--- src/rtl/btn_count_ctrl.sv ---
// Button front-end for the 2-bit counter: synchronise, debounce,
// one step pulse per press, optional auto-repeat, enable gating.
module btn_count_ctrl #(
   parameter int DB_CYCLES     = 4,
   parameter int HOLD_CYCLES   = 16,
   parameter int REPEAT_CYCLES = 8,
   parameter int CW            = 8
) (
   input  logic       clk,
   input  logic       rst,
   input  logic       btn_raw,
   input  logic       en,
   input  logic       rpt_en,
   output logic       cnt,
   output logic       held,
   output logic [2:0] state
);

   localparam logic [2:0] IDLE    = 3'd0;
   localparam logic [2:0] DEB_PRS = 3'd1;
   localparam logic [2:0] PRESSED = 3'd2;
   localparam logic [2:0] REPEAT  = 3'd3;
   localparam logic [2:0] DEB_REL = 3'd4;

   localparam logic [CW-1:0] DB_MAX   = CW'(DB_CYCLES - 1);
   localparam logic [CW-1:0] HOLD_MAX = CW'(HOLD_CYCLES - 1);
   localparam logic [CW-1:0] REP_MAX  = CW'(REPEAT_CYCLES - 1);
   localparam logic [CW-1:0] ONE      = CW'(1);

   logic          sync1;
   logic          btn_s;
   logic [CW-1:0] c;
   logic [CW-1:0] c_nxt;
   logic [2:0]    state_nxt;
   logic          fire;
   logic          held_nxt;

   // Two-flop synchroniser for the asynchronous button level.
   always_ff @(posedge clk) begin
      if (rst) begin
         sync1 <= 1'b0;
         btn_s <= 1'b0;
      end else begin
         sync1 <= btn_raw;
         btn_s <= sync1;
      end
   end

   // Next-state, shared counter and step-event decode.
   always_comb begin
      state_nxt = state;
      c_nxt     = c;
      fire      = 1'b0;
      case (state)
         IDLE: begin
            c_nxt = '0;
            if (btn_s) begin
               state_nxt = DEB_PRS;
            end
         end
         DEB_PRS: begin
            if (!btn_s) begin
               state_nxt = IDLE;
               c_nxt     = '0;
            end else if (c == DB_MAX) begin
               state_nxt = PRESSED;
               c_nxt     = '0;
               fire      = 1'b1;
            end else begin
               c_nxt = c + ONE;
            end
         end
         PRESSED: begin
            if (!btn_s) begin
               state_nxt = DEB_REL;
               c_nxt     = '0;
            end else if (c == HOLD_MAX) begin
               if (rpt_en) begin
                  state_nxt = REPEAT;
                  c_nxt     = '0;
                  fire      = 1'b1;
               end
            end else begin
               c_nxt = c + ONE;
            end
         end
         REPEAT: begin
            if (!btn_s) begin
               state_nxt = DEB_REL;
               c_nxt     = '0;
            end else if (!rpt_en) begin
               state_nxt = PRESSED;
               c_nxt     = HOLD_MAX;
            end else if (c == REP_MAX) begin
               c_nxt = '0;
               fire  = 1'b1;
            end else begin
               c_nxt = c + ONE;
            end
         end
         DEB_REL: begin
            if (btn_s) begin
               state_nxt = PRESSED;
               c_nxt     = '0;
            end else if (c == DB_MAX) begin
               state_nxt = IDLE;
               c_nxt     = '0;
            end else begin
               c_nxt = c + ONE;
            end
         end
         default: begin
            state_nxt = IDLE;
            c_nxt     = '0;
         end
      endcase
   end

   // Held flag follows the state being entered.
   always_comb begin
      held_nxt = (state_nxt == PRESSED) ||
                 (state_nxt == REPEAT)  ||
                 (state_nxt == DEB_REL);
   end

   // State, counter and registered outputs; pulses gated by en.
   always_ff @(posedge clk) begin
      if (rst) begin
         state <= IDLE;
         c     <= '0;
         cnt   <= 1'b0;
         held  <= 1'b0;
      end else begin
         state <= state_nxt;
         c     <= c_nxt;
         cnt   <= fire & en;
         held  <= held_nxt;
      end
   end

endmodule

--- config.mk ---
export PLATFORM = ihp-sg13g2
export DESIGN_NAME = btn_count_ctrl
export DESIGN_NICKNAME = d
export VERILOG_FILES = /design/src/rtl/btn_count_ctrl.sv
export SDC_FILE = /design/constraint.sdc
export NUM_CORES = 1
export LEC_CHECK = 0
export BUFFER_PORTS_ARGS = -buffer_cell sg13g2_buf_2
export CORE_MARGIN = 20
export CORE_UTILIZATION = 40
export CTS_CLUSTER_DIAMETER = 50
export DETAILED_ROUTE_END_ITERATION = 10
export GPL_TIMING_DRIVEN = 1
export PLACE_DENSITY = 0.6
export SKIP_CTS_REPAIR_TIMING = 1
export SLEW_MARGIN = 15
export SYNTH_ARGS = -nofsm -noshare
export SYNTH_HDL_FRONTEND = slang
export SYNTH_SLANG_ARGS = --single-unit
--- constraint.sdc ---
create_clock -name clk -period 2 [get_ports clk]
set_clock_uncertainty 0.05 [all_clocks]
set_input_delay 0.3 -clock clk [delete_from_list [all_inputs] [get_ports clk]]
set_output_delay 0.3 -clock clk [all_outputs]
set_load 0.005 [all_outputs]
==> results of run 1 <==
[placed cells by master (no fill, tap or decap)]
cell type,netlist,layout
a21o_1,1,1
a21o_2,1,1
a21oi_1,9,9
a221oi_1,1,1
a22oi_1,1,1
and2_1,4,4
and3_1,1,1
and4_1,1,1
buf_1,0,3
buf_2,0,14
dfrbpq_1,15,15
inv_1,3,4
mux2_1,1,1
nand2_1,8,8
nand2b_1,3,3
nand3_1,7,7
nand3b_1,1,1
nand4_1,6,6
nor2_1,3,3
nor2b_1,6,6
nor2b_2,1,1
nor3_1,5,5
nor4_2,1,1
o21ai_1,7,7
tiehi,1,15
xnor2_1,2,2
xor2_1,6,6
[flip-flops by register name, indices dropped and copies added, names as in the netlist]
register  flops
c             8
state         3
btn_s         1
cnt           1
held          1
sync1         1
[synthesized netlist by cell type (all sizes together), types with 2 or more instances]
master	count	area, sq um
and2	4	36.3
nor3	5	45.4
nor2b	7	67.1
nor2	3	21.8
nand2	8	58.1
nand2b	3	27.2
nand3	7	63.5
xor2	6	87.1
inv	3	16.3
o21ai	7	63.5
xnor2	2	29.0
dfrbpq	15	735
a21oi	9	81.6
a21o	2	27.2
nand4	6	65.3
buf	3	43.5
[layer usage]
layer	up-vias	wire [um]	part of all wire [%]
Metal3	8	1180	47
Metal1	398	-	-
Metal4	0	46	1.8
Metal2	294	1270	51
Metal5	-	0	0
[worst paths after layout]
path                             from     to  slack [ns]  depth (start not counted)
worst max-delay path             c[4]   c[0]        0.85                          4
worst min-delay path            sync1  btn_s        0.21                          1
worst min register to register  sync1  btn_s        0.21                          1
worst max register to register   c[4]   c[0]        0.85                          4
[cell families after synthesis]
logic type      after synthesis
other cells                   1
mux                           1
simple gates                 47
flops                        15
xor+xnor                      8
buf+inv                       6
compound gates               20
[area by class of cell]
class / count / area [sq um] / share of cell area (%)
Clock buffer: 5 / 45.4 / 2.53
Clock inverter: 1 / 5.44 / 0.304
Inverter: 3 / 16.3 / 0.911
Multi-Input combinational cell: 76 / 778 / 43.4
Sequential cell: 15 / 735 / 41.0
Tie cell: 15 / 109 / 6.07
Timing Repair Buffer: 12 / 103 / 5.77
[stage by stage]
step | instance area (sq um) | worst slack (ns) | power, uW | instances | hold WS, ns
2_1_floorplan | 1680 | 1.05 | 425 | 112 | 0.196
3_5_place_dp | 1740 | 0.874 | 430 | 121 | 0.203
3_3_place_gp | 1740 | 0.861 | 430 | 121 | 0.205
5_1_grt | 1790 | 0.760 | 557 | 127 | 0.194
6_report | 1790 | 0.854 | 539 | 127 | 0.214
4_1_cts | 1790 | 0.847 | 544 | 127 | 0.208
[power by group through the flow]
stage	Clock, uW	Combinational [uW]	Sequential (uW)
floorplan	0	11.9	413
global route	131	18.7	407
CTS	119	16.3	408
detailed placement	0	16.2	414
finish	114	16.7	408
global placement	0	16.3	414
==> flow_summary.json, run 1 <==
{
  "nNetsFinal": 133,
  "p_switching_uw": 75.3,
  "status": "completed",
  "ys_warn_count": 1,
  "path_buf_inv": 0,
  "dpl.hpwl_um": 1920,
  "synth_compound_area_share_pct": 12.5,
  "clk_pin_slew_ns": 0.05,
  "drv_fanout": 0,
  "final_hold_viol_count": 0,
  "initial_core_util_pct": 44.7,
  "die_h_um": 103,
  "die_x_um": 103,
  "gp_congestion": 0.468,
  "top_usage_layer": "Metal2",
  "synth_xor_area_share_pct": 7.35,
  "worst_pin_slew_ns": 0.295,
  "finalSetupTns_ns": 0,
  "report.final.slew_viol_count": 0,
  "cts_root_buffer": "buf_2",
  "ys_seq_elements": 15,
  "antenna_cells": 0,
  "metal3_usage_pct": 6.30,
  "syn_inst": 98,
  "grt_max_degree": 9,
  "final.min_clock_period_ns": 1.15,
  "first_iter_violations": 41,
  "grt-ovfl-total": 0,
  "h-tree-depth": 2,
  "min_path_type": "flip-flop to flip-flop",
  "crit_path_max_fanout": 6,
  "p_per_area_nw_per_um2": 301,
  "p_seq_share_pct": 75.7,
  "grt_setup_unrepaired": "false",
  "vias": 700,
  "slowest_delay_ns": 0.30,
  "ir_drop_mv": 1.75,
  "arrival_ns": 1.15,
  "wire_per_inst_um": 19.6,
  "setup_viol": 0,
  "routed_wl_um": 2490,
  "fillers": 211,
  "core_sq_um": 3540,
  "p_sw_share_pct": 14.0,
  "tap_cells": 0,
  "synthMuxAreaShare_pct": 1.15,
  "period_share_pct": 57.3,
  "ioPinCount": 10,
  "grt.total_usage_pct": 3.58,
  "cts_buffers": 5,
  "clock_sinks": 15,
  "critPathKind": "flip-flop to flip-flop",
  "max_slew_margin_pct": 88.2,
  "cp-end-kind": "flip-flop",
  "synth_cell_types": 26,
  "cap_violations": 0,
  "drc": 0,
  "dr.pass1.iters": 4,
  "use_metal4_pct": 0,
  "use_metal2_pct": 8.23,
  "antenna_found_initial": 0,
  "power.internal_uw": 464,
  "slowest_stage": "nor4_2",
  "cts_buffer_depth": 2,
  "path_delay_family": "simple AND/OR/NAND/NOR gates",
  "die-area_sq_um": 10600,
  "cts_tree": "built",
  "clk_latency_ns": 0.18,
  "grt_pass1_vias": 728,
  "synth_comb_area_leader": "simple AND/OR/NAND/NOR gates",
  "yosys.area_share.simple_pct": 28.2,
  "fmax_mhz": 873,
  "grt_pass1_wl_um": 4020,
  "layout-drive-gt1-share_pct": 13.4,
  "crit_required_ns": 2.01,
  "critPathLaunchType": "flip-flop",
  "yosysSeqAreaShare_pct": 46.5,
  "combPwrFrac_pct": 3.1,
  "ys.flop_type": "dfrbpq_1",
  "via_per_inst": 5.51,
  "p_leak_uw": 0.115,
  "portBuffers": 9,
  "rows": 15,
  "p_clk_share_pct": 21.2,
  "synthesis.area_sq_um": 1580,
  "postRouteAntennaNets": 0,
  "post-route-util_pct": 50.7,
  "crit_chain": "nor4_2 > a21o_2 > nand3_1 > a21oi_1",
  "syn_area_per_cell_sq_um": 16.1,
  "syn_to_final_growth_pct": 13.4
}
(Power assumes the default switching activity.)
==> run 2: changes to the inputs <==
--- a/config.mk
+++ b/config.mk
@@ -11,7 +11,7 @@
 export CTS_CLUSTER_DIAMETER = 50
 export DETAILED_ROUTE_END_ITERATION = 10
 export GPL_TIMING_DRIVEN = 1
-export PLACE_DENSITY = 0.6
+export PLACE_DENSITY = 0.62
 export SKIP_CTS_REPAIR_TIMING = 1
 export SLEW_MARGIN = 15
 export SYNTH_ARGS = -nofsm -noshare
==> constraint.sdc (replaced) <==
create_clock -name clk -period 1 [get_ports clk]
set_clock_uncertainty 0.05 [all_clocks]
set_input_delay 0.15 -clock clk [delete_from_list [all_inputs] [get_ports clk]]
set_output_delay 0.15 -clock clk [all_outputs]
set_load 0.005 [all_outputs]
==> flow_summary.json, run 2 (synthesized netlist as in run 1, its figures left out) <==
{
  "status": "completed",
  "die_h_um": 103,
  "cts_buffer_depth": 2,
  "crit_end": "c[4]",
  "layout-drive-gt1-share_pct": 24.7,
  "final_hold_viol_count": 0,
  "max_slew_margin_pct": 93.4,
  "nNetsFinal": 156,
  "grt_setup_unrepaired": "true",
  "cts_tree": "built",
  "crit_start": "c[4]",
  "worst_pin_slew_ns": 0.167,
  "p_total_uw": 1090,
  "cts_buffers": 5,
  "antenna_cells": 0,
  "largest_reg_flops": 8,
  "clk_latency_ns": 0.18,
  "via_per_inst": 5.49,
  "gp_congestion": 0.472,
  "report.final.slew_viol_count": 0,
  "regToRegSetupSlack_ns": 0.009,
  "reg2regPathDepth": 6,
  "slowest_delay_ns": 0.20,
  "seqCellArea_sq_um": 748,
  "fillers": 204,
  "ir_drop_mv": 6.68,
  "vias": 823,
  "critPathLaunchType": "flip-flop",
  "p_leak_uw": 0.101,
  "antenna_found_initial": 0,
  "crit_path_max_fanout": 5,
  "path_buf_inv": 2,
  "dpl_cell_area_sq_um": 1870,
  "mostFrequentLayoutCells": "buf_1 (21), buf_2 (18), tiehi (15), dfrbpq_1 (8)",
  "die_x_um": 103,
  "crit_chain": "nor4_2 > buf_2 > buf_1 > nand2_2 > o21ai_1 > a221oi_1",
  "core_sq_um": 3540,
  "routed_wl_um": 2860,
  "r2r-end": "c[4]",
  "layout_commonest_cell": "buf_1",
  "first_iter_violations": 50,
  "fin_area_sq_um": 2020,
  "grt.total_usage_pct": 4.10,
  "tap_cells": 0,
  "path_delay_family": "simple AND/OR/NAND/NOR gates",
  "dpl.hpwl_um": 2230,
  "ioPinCount": 10,
  "h-tree-depth": 2,
  "fmax_mhz": 1010,
  "cts_root_buffer": "buf_2",
  "postRouteAntennaNets": 0,
  "grt_pass1_wl_um": 4750,
  "drc": 0,
  "grt-ovfl-total": 0,
  "cp-end-kind": "flip-flop",
  "drv_fanout": 0,
  "cap_violations": 0,
  "die-area_sq_um": 10600,
  "slowest_stage": "dfrbpq_2",
  "biggestRegsByFlops": "c (8), state (3)",
  "crit_required_ns": 1.01,
  "grt_pass1_vias": 869,
  "clk_pin_slew_ns": 0.05,
  "p_per_area_nw_per_um2": 540,
  "syn_to_final_growth_pct": 27.9,
  "multi_input_area_sq_um": 813,
  "dr.pass1.iters": 4,
  "critPathKind": "flip-flop to flip-flop",
  "arrival_ns": 1.00,
  "top_register": "c",
  "wire_per_inst_um": 19.1,
  "rows": 15,
  "period_share_pct": 99.1,
  "portBuffers": 9,
  "final.min_clock_period_ns": 0.991,
  "min_path_type": "primary input to flip-flop",
  "setup_viol": 0,
  "clock_sinks": 15,
  "r2r_start": "c[4]",
  "path_depth": 6,
  "grt_max_degree": 9,
  "initial_core_util_pct": 44.7
}
-- run 2: changes by cell type in the layout (fill, tap and decap cells not counted), moves of 2 or more --
cell,change
a21oi_2,+2
nor3_2,+2
a21oi_1,-2
dfrbpq_1,-7
dfrbpq_2,+7
nor3_1,-2
buf_2,+4
buf_1,+18
-- run 2: final cells by class --
class	instances	area share, %
multi-input combinational	76	40.2
sequential	15	37.0
timing repair buffer	35	14.1
tie	15	5.39
clock buffer	5	2.24
inverter	3	0.808
clock inverter	1	0.269
-- run 2: metal layers --
metal / up-vias / global-route usage (%) / wire length [um]
Metal2: 361 / 9.68 / 1450
Metal4: 0 / 0.500 / 107
Metal5: - / 0 / 0
Metal1: 444 / - / -
Metal3: 18 / 6.67 / 1300
-- run 2: metrics by stage --
stage | std cells | setup TNS (ns) | worst slack (ns) | hold WS (ns) | utilization (%)
6_report | 150 | 0 | 0.00943 | 0.0694 | 57.1
5_1_grt | 150 | -0.439 | -0.0651 | 0.0543 | 57.1
2_1_floorplan | 112 | 0 | 0.0530 | 0.159 | -
4_1_cts | 144 | -0.262 | -0.0707 | 0.0613 | 54.3
3_5_place_dp | 138 | -0.142 | -0.0501 | 0.203 | 52.8
3_3_place_gp | 138 | 0 | 0.00427 | 0.200 | 52.8
-- run 2: worst min-delay path by stage --
stage	start	to	slack [ns]	cells after the start
after detailed placement	sync1	btn_s	0.20	1
after CTS	btn_raw	sync1	0.06	2
after global placement	sync1	btn_s	0.20	1
after floorplan	rst	c[5]	0.16	1
final	btn_raw	sync1	0.07	2
after global routing	btn_raw	sync1	0.05	2
-- run 2: power by group --
group          total, uW  internal [uW]  switching (uW)
logic               39.0           14.5            24.5
clock network        237            102             135
registers            816            814            2.10
==> run 3: changes to the inputs <==
--- a/config.mk
+++ b/config.mk
@@ -6,12 +6,12 @@
 export NUM_CORES = 1
 export LEC_CHECK = 0
 export BUFFER_PORTS_ARGS = -buffer_cell sg13g2_buf_2
-export CORE_MARGIN = 20
-export CORE_UTILIZATION = 40
+export CORE_AREA = 20 20 83 86
 export CTS_CLUSTER_DIAMETER = 50
 export DETAILED_ROUTE_END_ITERATION = 10
+export DIE_AREA = 0 0 103 106
 export GPL_TIMING_DRIVEN = 1
-export PLACE_DENSITY = 0.62
+export PLACE_DENSITY = 0.63
 export SKIP_CTS_REPAIR_TIMING = 1
 export SLEW_MARGIN = 15
 export SYNTH_ARGS = -nofsm -noshare
==> flow_summary.json, run 3 (synthesized netlist as in run 1, its figures left out) <==
{
  "grt.total_usage_pct": 3.96,
  "grt_setup_unrepaired": "true",
  "clock_sinks": 15,
  "clk_latency_ns": 0.18,
  "regToRegSetupSlack_ns": 0.003,
  "cp-end-kind": "flip-flop",
  "cts_buffers": 5,
  "report.final.slew_viol_count": 0,
  "biggestRegsByFlops": "c (8), state (3)",
  "cts_tree": "built",
  "grt_max_degree": 8,
  "wire_per_inst_um": 19.9,
  "period_share_pct": 99.7,
  "syn_to_final_growth_pct": 27.7,
  "crit_start": "c[5]",
  "top_register": "c",
  "finalSetupTns_ns": 0,
  "max_slew_margin_pct": 93.5,
  "final_hold_viol_count": 0,
  "first_iter_violations": 120,
  "min_path_type": "primary input to flip-flop",
  "cts_root_buffer": "buf_2",
  "r2r_start": "c[5]",
  "via_per_inst": 5.63,
  "drc": 0,
  "routed.top_layer": "Metal4",
  "grt_pass1_wl_um": 4670,
  "instances_no_fill": 153,
  "dpl.hpwl_um": 2170,
  "mostFrequentLayoutCells": "buf_1 (24), buf_2 (19), tiehi (15), dfrbpq_1 (11), a21oi_1 (9)",
  "status": "completed",
  "layout_commonest_cell": "buf_1",
  "vias": 861,
  "layout-drive-gt1-share_pct": 20.3,
  "nNetsFinal": 159,
  "worst_pin_slew_ns": 0.163,
  "fillers": 235,
  "dr.pass1.iters": 4,
  "ioPinCount": 10,
  "p_per_area_nw_per_um2": 542,
  "crit_path_max_fanout": 4,
  "routed_wl_um": 3040,
  "largest_reg_flops": 8,
  "final.min_clock_period_ns": 0.997,
  "die_h_um": 106,
  "tap_cells": 0,
  "h-tree-depth": 2,
  "dr_wl_metal3_um": 1210,
  "arrival_ns": 1.01,
  "crit_required_ns": 1.02,
  "dr_wl_metal4_um": 142,
  "die-area_sq_um": 10900,
  "grt-ovfl-total": 0,
  "grt_pass1_vias": 816,
  "clk_pin_slew_ns": 0.05,
  "p_leak_uw": 0.115,
  "placed_cells": 136,
  "crit_end": "state[0]",
  "critPathLaunchType": "flip-flop",
  "postRouteAntennaNets": 0,
  "portBuffers": 9,
  "antenna_found_initial": 0,
  "cts_buffer_depth": 2,
  "cap_violations": 0,
  "critPathKind": "flip-flop to flip-flop",
  "gp_congestion": 0.471,
  "r2r-end": "state[0]",
  "rows": 16,
  "antenna_cells": 0,
  "reg2regPathDepth": 5,
  "initial_core_util_pct": 41.9,
  "wl_metal2_um": 1690,
  "die_x_um": 103,
  "core_sq_um": 3770,
  "fmax_mhz": 1000,
  "drv_fanout": 0,
  "ir_drop_mv": 3.39,
  "setup_viol": 0
}
==> run 3: layout make-up <==
class	count	area (sq um)	share of cell area [%]
tie	15	109	5.40
clock inverter	1	5.44	0.270
inverter	3	16.3	0.809
sequential	15	742	36.8
clock buffer	5	45.4	2.25
timing repair buffer	38	301	14.9
multi-input combinational	76	798	39.6
==> run 3: how the worst min path moves through the flow <==
stage                 start     to  cells past startpoint
floorplan               rst   c[5]                      1
global placement      sync1  btn_s                      1
detailed placement    sync1  btn_s                      1
CTS                 btn_raw  sync1                      2
global route        btn_raw  sync1                      2
finish              btn_raw  sync1                      2
==> run 3: power by group <==
part           total, uW  internal, uW  switching [uW]
Combinational       39.8          14.9            25.0
Sequential           815           813            1.37
Clock                240           102             138
Total               1090           930             164
==> run 3: worst max-delay path: stages (launching register included) <==
cell	delay (ns)
dfrbpq_2	0.20
nor4_2	0.17
buf_2	0.13
and3_1	0.15
a21o_1	0.12
a21oi_1	0.07
==> run 3: per-stage QoR <==
| step | instance area [sq um] | total power (uW) | utilization, % | setup WS (ns) | hold WS (ns) |
|---|---|---|---|---|---|
| after global placement | 1850 | 862 | 49.1 | 0.0159 | 0.199 |
| after global routing | 2020 | 1140 | 53.5 | -0.0849 | 0.0457 |
| final | 2020 | 1090 | 53.5 | 0.00312 | 0.0671 |
| after detailed placement | 1850 | 862 | 49.1 | -0.0166 | 0.204 |
| after CTS | 1900 | 1100 | 50.4 | -0.0369 | 0.0607 |
| after floorplan | 1680 | 850 | - | 0.0530 | 0.159 |
==> run 3: routing by layer <==
layer / vias to the layer above / track usage (%)
Metal5: - / 0
Metal4: 0 / 0
Metal3: 24 / 5.66
Metal2: 386 / 11.0
Metal1: 451 / -
